`config.mk`:
```
export PLATFORM = ihp-sg13g2
export DESIGN_NAME = sram_mem_controller
export DESIGN_NICKNAME = d
export VERILOG_FILES = /design/src/rtl/sram_mem_controller.sv
export SDC_FILE = /design/constraint.sdc
export NUM_CORES = 1
export LEC_CHECK = 0
export ABC_AREA = 1
export BUFFER_PORTS_ARGS = -buffer_cell sg13g2_buf_2
export CORE_ASPECT_RATIO = 1.2
export CORE_MARGIN = 20
export CORE_UTILIZATION = 47
export DETAILED_ROUTE_END_ITERATION = 8
export GPL_ROUTABILITY_DRIVEN = 0
export PLACE_DENSITY = 0.8
export SLEW_MARGIN = 20
export SYNTH_ARGS = -nofsm -noshare
export SYNTH_HDL_FRONTEND = slang
export SYNTH_SLANG_ARGS = --single-unit
```
`constraint.sdc`:
```
create_clock -name clk -period 1.11 [get_ports clk]
set_clock_uncertainty 0.2 [all_clocks]
set_input_delay 0 -clock clk [delete_from_list [all_inputs] [get_ports clk]]
set_output_delay 0 -clock clk [all_outputs]
set_load 0.02 [all_outputs]
```
`src/rtl/sram_mem_controller.sv`:
```
// Sequences a 32-bit MEM-stage load/store onto a 16-bit async SRAM as two half-word phases.
// Latency: request in IDLE cycle 0 -> ready pulse in cycle 2*(WAIT_CYCLES+1)+1.
// Backpressure: freeze stalls the pipeline while a request is pending and not yet complete.
//
// Ports:
//   clk, rst_n             - clock, synchronous active-low reset
//   mem_read, mem_write    - MEM-stage load/store strobes, held stable while freeze=1
//   address, write_data    - byte address from the ALU and store data
//   read_data, ready       - load result and one-cycle completion pulse
//   freeze                 - pipeline stall
//   sram_addr, sram_dq_out, sram_dq_oe, sram_dq_in, sram_we_n - SRAM pins (tri-state lives at top level)
module sram_mem_controller #(
    parameter int BASE_ADDR   = 1024,
    parameter int WAIT_CYCLES = 2,
    parameter int SRAM_AW     = 18
) (
    input  logic               clk,
    input  logic               rst_n,
    input  logic               mem_read,
    input  logic               mem_write,
    input  logic [31:0]        address,
    input  logic [31:0]        write_data,
    output logic [31:0]        read_data,
    output logic               ready,
    output logic               freeze,
    output logic [SRAM_AW-1:0] sram_addr,
    output logic [15:0]        sram_dq_out,
    output logic               sram_dq_oe,
    input  logic [15:0]        sram_dq_in,
    output logic               sram_we_n
);

    typedef enum logic [1:0] {IDLE, LOW, HIGH, DONE} state_t;

    localparam logic [3:0] LAST_CNT = 4'(WAIT_CYCLES);

    state_t             state, state_nxt;
    logic [3:0]         cnt, cnt_nxt;
    logic               op_wr;
    logic [SRAM_AW-2:0] word;
    logic [31:0]        wdata;
    logic [31:0]        eff;
    logic               req;
    logic               phase_end;
    logic               unused_bits;

    assign req       = mem_read | mem_write;
    assign eff       = address - 32'(BASE_ADDR);
    // Byte offset and bits above the SRAM range play no part in the mapping.
    assign unused_bits = ^{eff[31:SRAM_AW+1], eff[1:0]};
    assign phase_end = (cnt == LAST_CNT);
    assign ready     = (state == DONE);
    assign freeze    = req & ~ready;

    // Next-state and phase counter
    always_comb begin
        state_nxt = state;
        cnt_nxt   = cnt;
        unique case (state)
            IDLE: begin
                if (req) begin
                    state_nxt = LOW;
                    cnt_nxt   = 4'd0;
                end
            end
            LOW: begin
                if (phase_end) begin
                    state_nxt = HIGH;
                    cnt_nxt   = 4'd0;
                end else begin
                    cnt_nxt = cnt + 4'd1;
                end
            end
            HIGH: begin
                if (phase_end) begin
                    state_nxt = DONE;
                    cnt_nxt   = 4'd0;
                end else begin
                    cnt_nxt = cnt + 4'd1;
                end
            end
            DONE: begin
                state_nxt = IDLE;
            end
            default: begin
                state_nxt = IDLE;
                cnt_nxt   = 4'd0;
            end
        endcase
    end

    // SRAM pin drive; idle everywhere outside the two data phases
    always_comb begin
        sram_addr   = '0;
        sram_dq_out = 16'h0000;
        sram_dq_oe  = 1'b0;
        sram_we_n   = 1'b1;
        if (state == LOW || state == HIGH) begin
            sram_addr = {word, (state == HIGH)};
            if (op_wr) begin
                sram_dq_oe  = 1'b1;
                sram_dq_out = (state == HIGH) ? wdata[31:16] : wdata[15:0];
                // we_n rises on the last phase cycle so the SRAM latches stable data
                sram_we_n   = phase_end;
            end
        end
    end

    always_ff @(posedge clk) begin
        if (!rst_n) begin
            state     <= IDLE;
            cnt       <= 4'd0;
            op_wr     <= 1'b0;
            word      <= '0;
            wdata     <= 32'h0;
            read_data <= 32'h0;
        end else begin
            state <= state_nxt;
            cnt   <= cnt_nxt;
            if (state == IDLE && req) begin
                op_wr <= mem_write;   // write wins when both strobes are set
                word  <= eff[SRAM_AW:2];
                wdata <= write_data;
            end
            if (!op_wr && phase_end) begin
                if (state == LOW)
                    read_data[15:0]  <= sram_dq_in;
                else if (state == HIGH)
                    read_data[31:16] <= sram_dq_in;
            end
        end
    end

endmodule

```
---- After elaboration in Yosys (flattened, before gate mapping) ----
Index checks and enable logic that the tools add are counted.
storage, ports and cells
  input port bits ......................... 84
  bits in writable memories ............... 0
  memory bits (read-only) ................. 0
  latch bits .............................. 0
  register bits ........................... 88
  output and inout port bits .............. 70
  memories kept ........................... 0
operators by class
  equality and inequality tests ........... 7
  multiplexer cells ....................... 15
  magnitude comparators ................... 0
  multiply operators ...................... 0
  add/sub/neg operators ................... 2
  bitwise gates (word level) .............. 4
  shift-type cells ........................ 0
  divide/modulo/power cells ............... 0
  reduce and logical (&&, ||, !) cells .... 11
operators by type and width
  cell                                                 number
  two-way mux 16 bit                                   3
  subtractor 19 x 11 -> 19 bit, second input constant  1
  two-way mux 18 bit                                   1
  two-way mux 4 bit                                    2
  case mux 2 bit (4 select lines)                      1
  case mux 4 bit (2 select lines)                      1
  two-way mux 2 bit                                    3
  != test 2 bit, second input constant                 3
  AND reduction 3 bit                                  2
  adder 4 x 1 -> 4 bit, second input constant          1
  == test 2 bit, second input constant                 2
  == test 4 x 2 -> 1 bit, second input constant        1
  two-way mux 1 bit                                    4
  AND reduction 2 bit                                  2
  == test 2 x 1 -> 1 bit, second input constant        1
  logical AND 1 bit                                    2
  logical NOT 2 bit                                    1
  NOT 1 bit                                            2
  nonzero test 2 bit                                   1
  OR reduction 2 bit                                   1
  bitwise AND 1 bit                                    1
  logical NOT 1 bit                                    1
  logical OR 1 bit                                     1
  OR 1 bit                                             1

---- Logic depth before layout (Yosys ltp) ----
Gate-level depths: netlist of the first run.
  depth in word-level cells ............... 4
  gate-level depth with buffers ........... 8
  depth with buffers taken out ............ 7

---- Worst setup path after synthesis of the first run ----
Ideal clock, no wire load.
  kind .................................... register -> register
  start point ............................. register cnt[0]
  end point ............................... register read_data[16]
  period minus slack after synthesis ...... 1.147 ns
  data arrival time ....................... 0.825 ns
  cell stages (with the launch flop) ...... 7
  library setup time ...................... 0.122 ns
  path buffers ............................ 2
  slack ................................... -0.037 ns
  cell sequence ........................... dfrbpq_1 > nor4_2 > nand3_1 > buf_4 > buf_8 > o21ai_1 > a21oi_1
between the ends
  cells in the longest elaborated chain, start to end .. 3
ends and longest elaborated chain
  what                                  line  RTL
  start, declared                       38    logic [3:0] cnt, cnt_nxt;
  start signal, assigned                119   cnt <= cnt_nxt;
  == test 4 x 2 -> 1 bit                51    assign phase_end = (cnt == LAST_CNT);
  logical AND 1 bit                     125   if (!op_wr && phase_end) begin
  AND reduction 3 bit (no source line)  --
  end signal, assigned                  129   read_data[31:16] <= sram_dq_in;
  end, declared                         23    output logic [31:0] read_data,
No other way between the ends.
A chain may end at the register's enable or synchronous reset.

---- Worst setup path in the final report of the first run ----
  start point ............................. register state[1]
  end point ............................... output sram_dq_out[6]
between the ends
  cells in the longest elaborated chain, start to end .. 4
ends and longest elaborated chain
  what                    line     RTL
  start, declared         37       state_t state, state_nxt;
  start signal, assigned  118      state <= state_nxt;
  == test 2 bit           98, 102
  two-way mux 16 bit      102      sram_dq_out = (state == HIGH) ? wdata[31:16] : wdata[15:0];
  two-way mux 16 bit      100      if (op_wr) begin
  two-way mux 16 bit (*)  98       if (state == LOW || state == HIGH) begin
  end, declared           27       output logic [15:0] sram_dq_out,
Every way passes the cells marked *; elsewhere a longest branch is shown, timed or not.

==> results of run 1 <==
## registers in the layout, summed over array words and instances (netlist names)
signal     flops
read_data     32
word          17
wdata         32
state          2
op_wr          1
cnt            4
## layout make-up
type / count / area (um^2)
sequential: 88 / 4318
tie: 88 / 638.7
fill: 477 / 2411
inverter: 91 / 537.1
multi-input combinational: 286 / 2840
clock inverter: 8 / 43.55
timing repair buffer: 340 / 4641
clock buffer: 24 / 442.7
## worst paths after layout
path | startpoint | endpoint | slack [ns] | cells after the start
hold reg to reg | read_data[27]$_SDFFE_PN0P_ | read_data[27]$_SDFFE_PN0P_ | 0.09 | 2
setup reg to reg | state[1]$_SDFFE_PN0P_ | read_data[25]$_SDFFE_PN0P_ | -0.36 | 11
hold / removal | write_data[27] | wdata[27]$_SDFFE_PN0P_ | 0.03 | 4
setup / recovery | state[1]$_SDFFE_PN0P_ | sram_dq_out[6] | -0.42 | 9
## through the flow
step | util | hold WS (ns)
2_1_floorplan | - | -0.1279
6_report | 0.8481 | 0.03258
3_3_place_gp | 0.6345 | -0.04004
3_5_place_dp | 0.6345 | -0.02989
5_1_grt | 0.8481 | 0.01993
4_1_cts | 0.7737 | 0.006143
## layer usage
layer   vias to the layer above  routed length (um)  share of wire  track usage
Metal1                     2441                   -              -            -
Metal2                     2397               14260           0.56       0.2746
Metal3                      284                9149           0.36       0.1412
Metal4                        4                2144          0.084     0.004870
Metal5                        -                  24        0.00094            0
## cell families after synthesis
group | count (synthesis) | synth area share
flops | 88 | 0.5595
other cells | 1 | 0.0009418
simple gates | 92 | 0.09560
xor+xnor | 5 | 0.009418
buf+inv | 125 | 0.1114
compound gates | 189 | 0.2232
## cell usage in the layout (no fill, tap or decap), drive strengths merged
master,n
buf,295
and2,1
a21oi,102
a221oi,1
nand2,17
o21ai,86
dlygate4sd3,69
nor2b,11
inv,99
dfrbpq,88
nor3,2
tiehi,88
nor2,55
nor4,1
xor2,1
nand3,4
nand4,1
xnor2,4
## where the power goes
group	total [uW]	switching [uW]	internal [uW]
Sequential	4570	64.7	4510
Clock	2070	892	1180
Combinational	1290	600	691
Total	7940	1560	6380
## worst max-delay path: stages (launching register included)
cell and delay, ns:
dfrbpq_2 0.20, inv_1 0.06, nor2_2 0.11, buf_2 0.13
buf_8 0.10, buf_2 0.09, nor2_1 0.05, a21oi_2 0.10
nor2_2 0.07, buf_8 0.08
## cells in the mapped netlist, types with 2 or more instances
| master | number |
|---|---|
| inv_2 | 2 |
| nor2b_1 | 11 |
| o21ai_1 | 86 |
| buf_2 | 6 |
| a21oi_1 | 102 |
| nor2_2 | 3 |
| nor2_1 | 52 |
| inv_1 | 89 |
| buf_1 | 19 |
| buf_4 | 5 |
| buf_8 | 4 |
| xnor2_1 | 4 |
| dfrbpq_1 | 88 |
| nand3_1 | 4 |
| nand2_1 | 17 |
## timing repair
item | CTS | global route
gates cloned | 0 | 0
endpoints found under the setup margin | 81 | 125
setup buffers | 22 | 34
hold buffers | 68 | 1
resized for setup | 71 | 126
pin swaps | 20 | 32
hold endpoints to repair | 88 | 1
==> flow_summary_export.csv, run 1 <==
group,metric,value,unit
run_status,status,"finished, violations left",
run_status,violations,"max-fanout violations, negative setup slack",
synth,synth_top_area_frac,0.5595,
global_routing,antenna_found_initial,0,
clock_network,tritoncts,"built",
die,die-area,28280,um^2
clock_network,ctsLongestPathBuffers,2,
cells_and_area,design_area,13460,um^2
clock_network,cts_htree_levels,4,
drt,via_per_inst,5.542,
synth,ys_warn_count,1,
drt,routedWlPerCell,27.65,um
critical_path,worst_setup_path_start_kind,"flop",
sta,slew_headroom,0.9224,
sta,rsz0062_at_grt,"true",
synth,synth_flop_cell,"dfrbpq_1",
sta,worstMarginPinSlew,0.1945,ns
die,coreArea,15870,um^2
clock_network,path_clk_slew,0.04,ns
drt,vias,5126,
sta,setup_viol,124,
synth,synth_area_leaders,"dfrbpq_1 (56%), a21oi_1 (12%), o21ai_1 (10%)",
critical_path,critical_path.max_fanout,8,
sta,setup_tns,-28.05,ns
global_routing,grt_max_degree,17,
synth,ys_seq_area_frac,0.5595,
clock_network,clock_latency,0.34,ns
placed_design,dp_hpwl,13900,um
cells_and_area,num_antenna_cells,0,
die,pin_count,154,
synth,ys_seq_elements,88,
sta,min_period,1.534,ns
synth,netlist_area,7706,um^2
drt,drt_iter0_drc,541,
sta,slew_violations,0,
cells_and_area,instances_no_fill,925,
critical_path,critPathCaptureType,"primary output",
sta,timing.fmax,0.6517,GHz
flow_run,maxCapViolCount,0,
drt,routed_wirelength,25580,um
placed_design,dp_cells,776,
placed_design,portBuffers,138,
cells_and_area,area.growth.synth_to_final,74.69,%
die,fp-row-count,36,
power_and_ir_drop,power_leakage,0.3111,uW
cells_and_area,nets,996,
drt,ant_nets,0,
cells_and_area,drive_gt1_frac,0.3438,
power_and_ir_drop,ir_drop,0.009870,V
synth,synth.avg_cell_area,15.41,um^2
global_routing,grt_pass1_vias,4736,
placed_design,pre_cts_ws,-0.1289,ns
drt,post-route-drc-count,0,
power_and_ir_drop,powerDensity,589.8,nW/um^2
die,n_tap_cell,0,
sta,drv_fanout,1,
sta,fin_crit_sh,1.382,
global_routing,grt_pass1_wl,32360,um
critical_path,required,0.91,ns
critical_path,path_class,"flop to primary output",
critical_path,cp.arrival,1.33,ns
sta,hold_viol,0,
sta,setup_ws,-0.4244,ns
global_routing,gr-total-overflow,0,
clock_network,cts_buffers,17,
min_path,hp-class,"input port to flop",
die,die_y,180.3,um
synth,yosysUniqueCellTypes,23,
synth,synthCells,500,
clock_network,root_buffer,"buf_4",
clock_network,clock-sinks,88,
drt,dr.pass1.iters,5,
synth,yosys.area.top_type,"dfrbpq_1",
global_routing,track_usage,0.1018,
die,die_w,156.9,um
placed_design,placed_area,10070,um^2
die,initial_utilization,0.4855,
power_and_ir_drop,p_total,7939,uW
Note: power is estimated with default switching activity, not from simulation.
==> run 2, diff against run 1 <==
- clock period: 1.11 -> 1.3 ns (I/O delays scaled with it)
==> flow_summary_export.csv, run 2 (synthesis results as in run 1) <==
group,metric,value,unit
run_status,status,"finished, violations left",
run_status,violations,"max-fanout violations, negative setup slack",
sta,fin_crit_sh,1.103,
drt,drt_iter0_drc,453,
critical_path,path_class,"flop to primary output",
global_routing,grt_pass1_wl,31820,um
sta,slew_violations,0,
clock_network,tritoncts,"built",
drt,post-route-drc-count,0,
placed_design,portBuffers,138,
sta,hold_viol,0,
drt,routedWlPerCell,26.01,um
clock_network,root_buffer,"buf_4",
sta,slew_headroom,0.9003,
critical_path,path_buf_inv,4,
die,pin_count,154,
sta,setup_viol,38,
global_routing,track_usage,0.1009,
drt,dr.pass1.iters,5,
die,die_w,156.9,um
sta,rsz0062_at_grt,"true",
drt,routed_wirelength,23050,um
global_routing,grt_pass1_vias,4497,
clock_network,cts_htree_levels,4,
drt,ant_nets,0,
power_and_ir_drop,ir_drop,0.007461,V
critical_path,required,1.10,ns
cells_and_area,final_common_cell,"buf_2",
critical_path,cp.arrival,1.23,ns
die,initial_utilization,0.4855,
clock_network,path_clk_slew,0.04,ns
cells_and_area,num_antenna_cells,0,
die,coreArea,15870,um^2
drt,via_per_inst,5.435,
critical_path,worst_setup_path_start_kind,"flop",
drt,vias,4815,
cells_and_area,drive_gt1_frac,0.2957,
cells_and_area,post-route-util,0.7995,
critical_path,crit_top_cell,"nor2_2",
critical_path,timing.critical_path.from,"state[1]$_SDFFE_PN0P_",
drt,metal3_length,8268,um
global_routing,antenna_found_initial,0,
placed_design,pre_cts_ws,-0.03003,ns
clock_network,cts_buffers,17,
power_and_ir_drop,powerDensity,510.0,nW/um^2
global_routing,gr-total-overflow,0,
die,die-area,28280,um^2
sta,min_period,1.434,ns
critical_path,critical_path.cell_chain,"inv_4 -> nor2_2 -> nor2_2 -> nor2_2 -> inv_4 -> buf_8 -> nor2_2 -> buf_8",
power_and_ir_drop,power_leakage,0.3373,uW
flow_run,maxCapViolCount,0,
min_path,hp-class,"input port to flop",
critical_path,timing.rr.start,"state[0]$_SDFFE_PN0P_",
die,fp-row-count,36,
die,die_y,180.3,um
min_path,min-delay-start,"write_data[10]",
sta,setup_ws,-0.1344,ns
critical_path,critical_path.max_fanout,5,
cells_and_area,nets,964,
clock_network,clock_latency,0.34,ns
critical_path,max_stage_delay,0.20,ns
cells_and_area,area.growth.synth_to_final,64.68,%
critical_path,critPathCaptureType,"primary output",
global_routing,grt_max_degree,17,
drt,dr_wl_metal4,1439,um
drt,wl_metal2,13340,um
critical_path,crit_family,"simple AND/OR/NAND/NOR gates",
placed_design,dp_hpwl,13690,um
sta,worstMarginPinSlew,0.2501,ns
cells_and_area,final_cell_mix,"buf_2 (129), inv_1 (96), a21oi_1 (91)",
die,n_tap_cell,0,
clock_network,clock-sinks,88,
cells_and_area,largest_registers,"read_data x32, wdata x32, word x17",
clock_network,ctsLongestPathBuffers,2,
critical_path,slowest_stage,"dfrbpq_2",
sta,drv_fanout,1,
sta,timing.fmax,0.6972,GHz
## run 2: repair_timing
| action | in CTS | in global routing |
|---|---|---|
| setup endpoints to repair | 41 | 117 |
| setup buffers | 19 | 19 |
| hold buffers | 72 | 0 |
| cloned | 0 | 0 |
| hold endpoints to repair | 88 | 0 |
| pin swaps | 21 | 20 |
| resized for setup | 78 | 87 |
## run 2: worst reg2reg max path, delay by kind of cell, from the launching register on
family          cells  stage delay (ns)
flops               1             0.21
compound gates      2             0.17
buf+inv             5             0.44
simple gates        2             0.17
## run 2: cell type report
type	instances	area, um^2
flip-flops and latches	88	4320
repair buffers	308	4061
fillers	554	3182
multi-input cells	286	2723
tie cells	88	638.7
inverters	91	511.7
clock buffers	17	391.9
clock inverters	8	43.55
## run 2: metal layers
metal | part of all wire | global-route usage | vias to the layer above
Metal5 | 0 | 0 | -
Metal4 | 0.062 | 0.004713 | 0
Metal3 | 0.36 | 0.1304 | 231
Metal2 | 0.58 | 0.2844 | 2222
Metal1 | - | - | 2362
## run 2: worst paths after layout
path | to | slack [ns] | cells past startpoint
setup / recovery | sram_dq_out[4] | -0.13 | 8
hold / removal | wdata[10]$_SDFFE_PN0P_ | 0.04 | 4
setup reg to reg | read_data[0]$_SDFFE_PN0P_ | -0.03 | 9
hold reg to reg | read_data[28]$_SDFFE_PN0P_ | 0.09 | 2
## run 2: metrics by stage
step                      hold slack [ns]  power [uW]  setup TNS, ns  cells  instance area, um^2
after floorplan                   -0.1279        4236              0    587                 8337
after global placement           -0.04041        4441              0    756                 9754
after detailed placement         -0.02377        4464       -0.03003    756                 9754
after CTS                         0.02005        6311         -1.705    870                11980
after global routing              0.02807        6671         -7.544    886                12690
final                             0.03723        6472         -3.379    886                12690
## run 2: where the power goes
| group | total, uW | internal, uW | switching (uW) |
|---|---|---|---|
| clock network | 1670 | 947 | 722 |
| logic | 900 | 454 | 446 |
| registers | 3900 | 3850 | 50.6 |
==> run 3, diff against run 2 <==
- BUFFER_PORTS_ARGS: -buffer_cell sg13g2_buf_2 -> -buffer_cell sg13g2_buf_1
- CAP_MARGIN: not set -> 20
==> flow_summary_export.csv, run 3 (synthesis results as in run 1) <==
group,metric,value,unit
clock_network,ctsLongestPathBuffers,2,
power_and_ir_drop,p_total,6329,uW
flow_run,maxCapViolCount,0,
critical_path,cp.arrival,1.25,ns
drt,dr.pass1.iters,5,
critical_path,path_class,"flop to primary output",
sta,hold_viol,0,
clock_network,path_clk_slew,0.03,ns
die,fp-row-count,36,
power_and_ir_drop,powerDensity,518.2,nW/um^2
clock_network,root_buffer,"buf_4",
global_routing,grt_pass1_wl,30520,um
placed_design,dp_cells,750,
die,initial_utilization,0.4855,
die,coreArea,15870,um^2
critical_path,critical_path.max_fanout,5,
sta,slew_violations,0,
cells_and_area,area.growth.synth_to_final,58.49,%
cells_and_area,final_common_cell,"buf_1",
drt,wl_metal2,11820,um
drt,dr_wl_metal4,1308,um
sta,rsz0062_at_grt,"true",
die,die-area,28280,um^2
power_and_ir_drop,ir_drop,0.006623,V
cells_and_area,final_cell_mix,"buf_1 (149), inv_1 (94), a21oi_1 (94)",
drt,routed_wirelength,21010,um
drt,vias,4667,
sta,setup_ws,-0.1484,ns
placed_design,dp_hpwl,13480,um
drt,post-route-drc-count,0,
sta,slew_headroom,0.9007,
power_and_ir_drop,combPwrFrac,0.123,
drt,ant_nets,0,
critical_path,required,1.10,ns
cells_and_area,nets,954,
cells_and_area,drive_gt1_frac,0.1689,
sta,fin_crit_sh,1.114,
drt,metal3_length,7873,um
die,die_y,180.3,um
sta,drv_fanout,1,
sta,min_period,1.448,ns
cells_and_area,post-route-util,0.7694,
sta,worstMarginPinSlew,0.2489,ns
cells_and_area,nFillCells,587,
run_status,status,"finished, violations left",
global_routing,antenna_found_initial,0,
die,n_tap_cell,0,
power_and_ir_drop,seqPwrFrac,0.616,
sta,setup_viol,75,
global_routing,grt_max_degree,17,
die,pin_count,154,
global_routing,track_usage,0.09601,
global_routing,gr-total-overflow,0,
min_path,hp-class,"input port to flop",
run_status,violations,"max-fanout violations, negative setup slack",
power_and_ir_drop,power_switching,1157,uW
placed_design,portBuffers,138,
clock_network,clock_latency,0.34,ns
die,die_w,156.9,um
drt,routedWlPerCell,23.98,um
clock_network,clock-sinks,88,
power_and_ir_drop,clkPwrFrac,0.261,
cells_and_area,instances_no_fill,876,
drt,drt_iter0_drc,338,
global_routing,grt_pass1_vias,4471,
clock_network,cts_buffers,17,
power_and_ir_drop,internal_power,5171,uW
power_and_ir_drop,power_leakage,0.3478,uW
power_and_ir_drop,swShare,0.1828,
cells_and_area,largest_registers,"read_data x32, wdata x32, word x17",
placed_design,pre_cts_ws,-0.01999,ns
sta,timing.fmax,0.6904,GHz
critical_path,critPathCaptureType,"primary output",
clock_network,cts_htree_levels,4,
clock_network,tritoncts,"built",
drt,via_per_inst,5.328,
critical_path,worst_setup_path_start_kind,"flop",
cells_and_area,num_antenna_cells,0,
==> run 3: repair_timing <==
| item | 4_1_cts | 5_1_grt |
|---|---|---|
| endpoints found under the hold margin | 88 | 0 |
| resized for setup | 108 | 60 |
| pin swaps | 21 | 22 |
| setup buffers | 16 | 21 |
| hold buffers | 71 | 0 |
| endpoints found under the setup margin | 39 | 101 |
==> run 3: area by class of cell <==
| cell class | instances | area [um^2] | share of cell area |
|---|---|---|---|
| Clock buffer | 17 | 391.9 | 0.03209 |
| Timing Repair Buffer | 298 | 3623 | 0.2967 |
| Multi-Input combinational cell | 286 | 2685 | 0.2199 |
| Clock inverter | 8 | 43.55 | 0.003566 |
| Inverter | 91 | 511.7 | 0.04190 |
| Tie cell | 88 | 638.7 | 0.05230 |
| Sequential cell | 88 | 4318 | 0.3536 |
==> run 3: worst paths after layout <==
path | depth (start not counted) | slack [ns] | start | endpoint
hold / removal | 3 | 0.03 | address[10] | word[8]$_SDFFE_PN0P_
hold reg to reg | 2 | 0.09 | read_data[23]$_SDFFE_PN0P_ | read_data[23]$_SDFFE_PN0P_
setup reg to reg | 8 | -0.10 | state[1]$_SDFFE_PN0P_ | word[3]$_SDFFE_PN0P_
setup / recovery | 8 | -0.15 | state[1]$_SDFFE_PN0P_ | sram_dq_out[3]
==> run 3: routing by layer <==
| layer | share of wire | track usage |
|---|---|---|
| Metal3 | 0.37 | 0.1287 |
| Metal5 | 0 | 0 |
| Metal4 | 0.062 | 0.005813 |
| Metal2 | 0.56 | 0.2636 |
==> run 3: power groups by stage <==
stage / logic [uW] / clock network, uW / registers, uW
4_1_cts: 716 / 1670 / 3890
3_5_place_dp: 503 / 0 / 3930
5_1_grt: 846 / 1800 / 3900
6_report: 779 / 1650 / 3900
3_3_place_gp: 483 / 0 / 3920
2_1_floorplan: 314 / 0 / 3920
==> run 3: critical path, stage by stage (launching register included) <==
cell and delay [ns]:
dfrbpq_2 0.20, buf_1 0.09, nor2_2 0.09, nor2_2 0.07
nor2_2 0.09, inv_4 0.08, buf_1 0.09, nor2_2 0.10
buf_8 0.10
==> run 3: metrics by stage <==
| step | setup TNS (ns) | hold slack [ns] | instance area, um^2 |
|---|---|---|---|
| finish | -3.970 | 0.03442 | 12210 |
| global route | -10.39 | 0.001182 | 12210 |
| CTS | -2.454 | 0.01632 | 11750 |
| detailed placement | -0.01999 | 0.006138 | 9480 |
| global placement | 0 | -0.01326 | 9480 |
| floorplan | 0 | -0.1279 | 8337 |
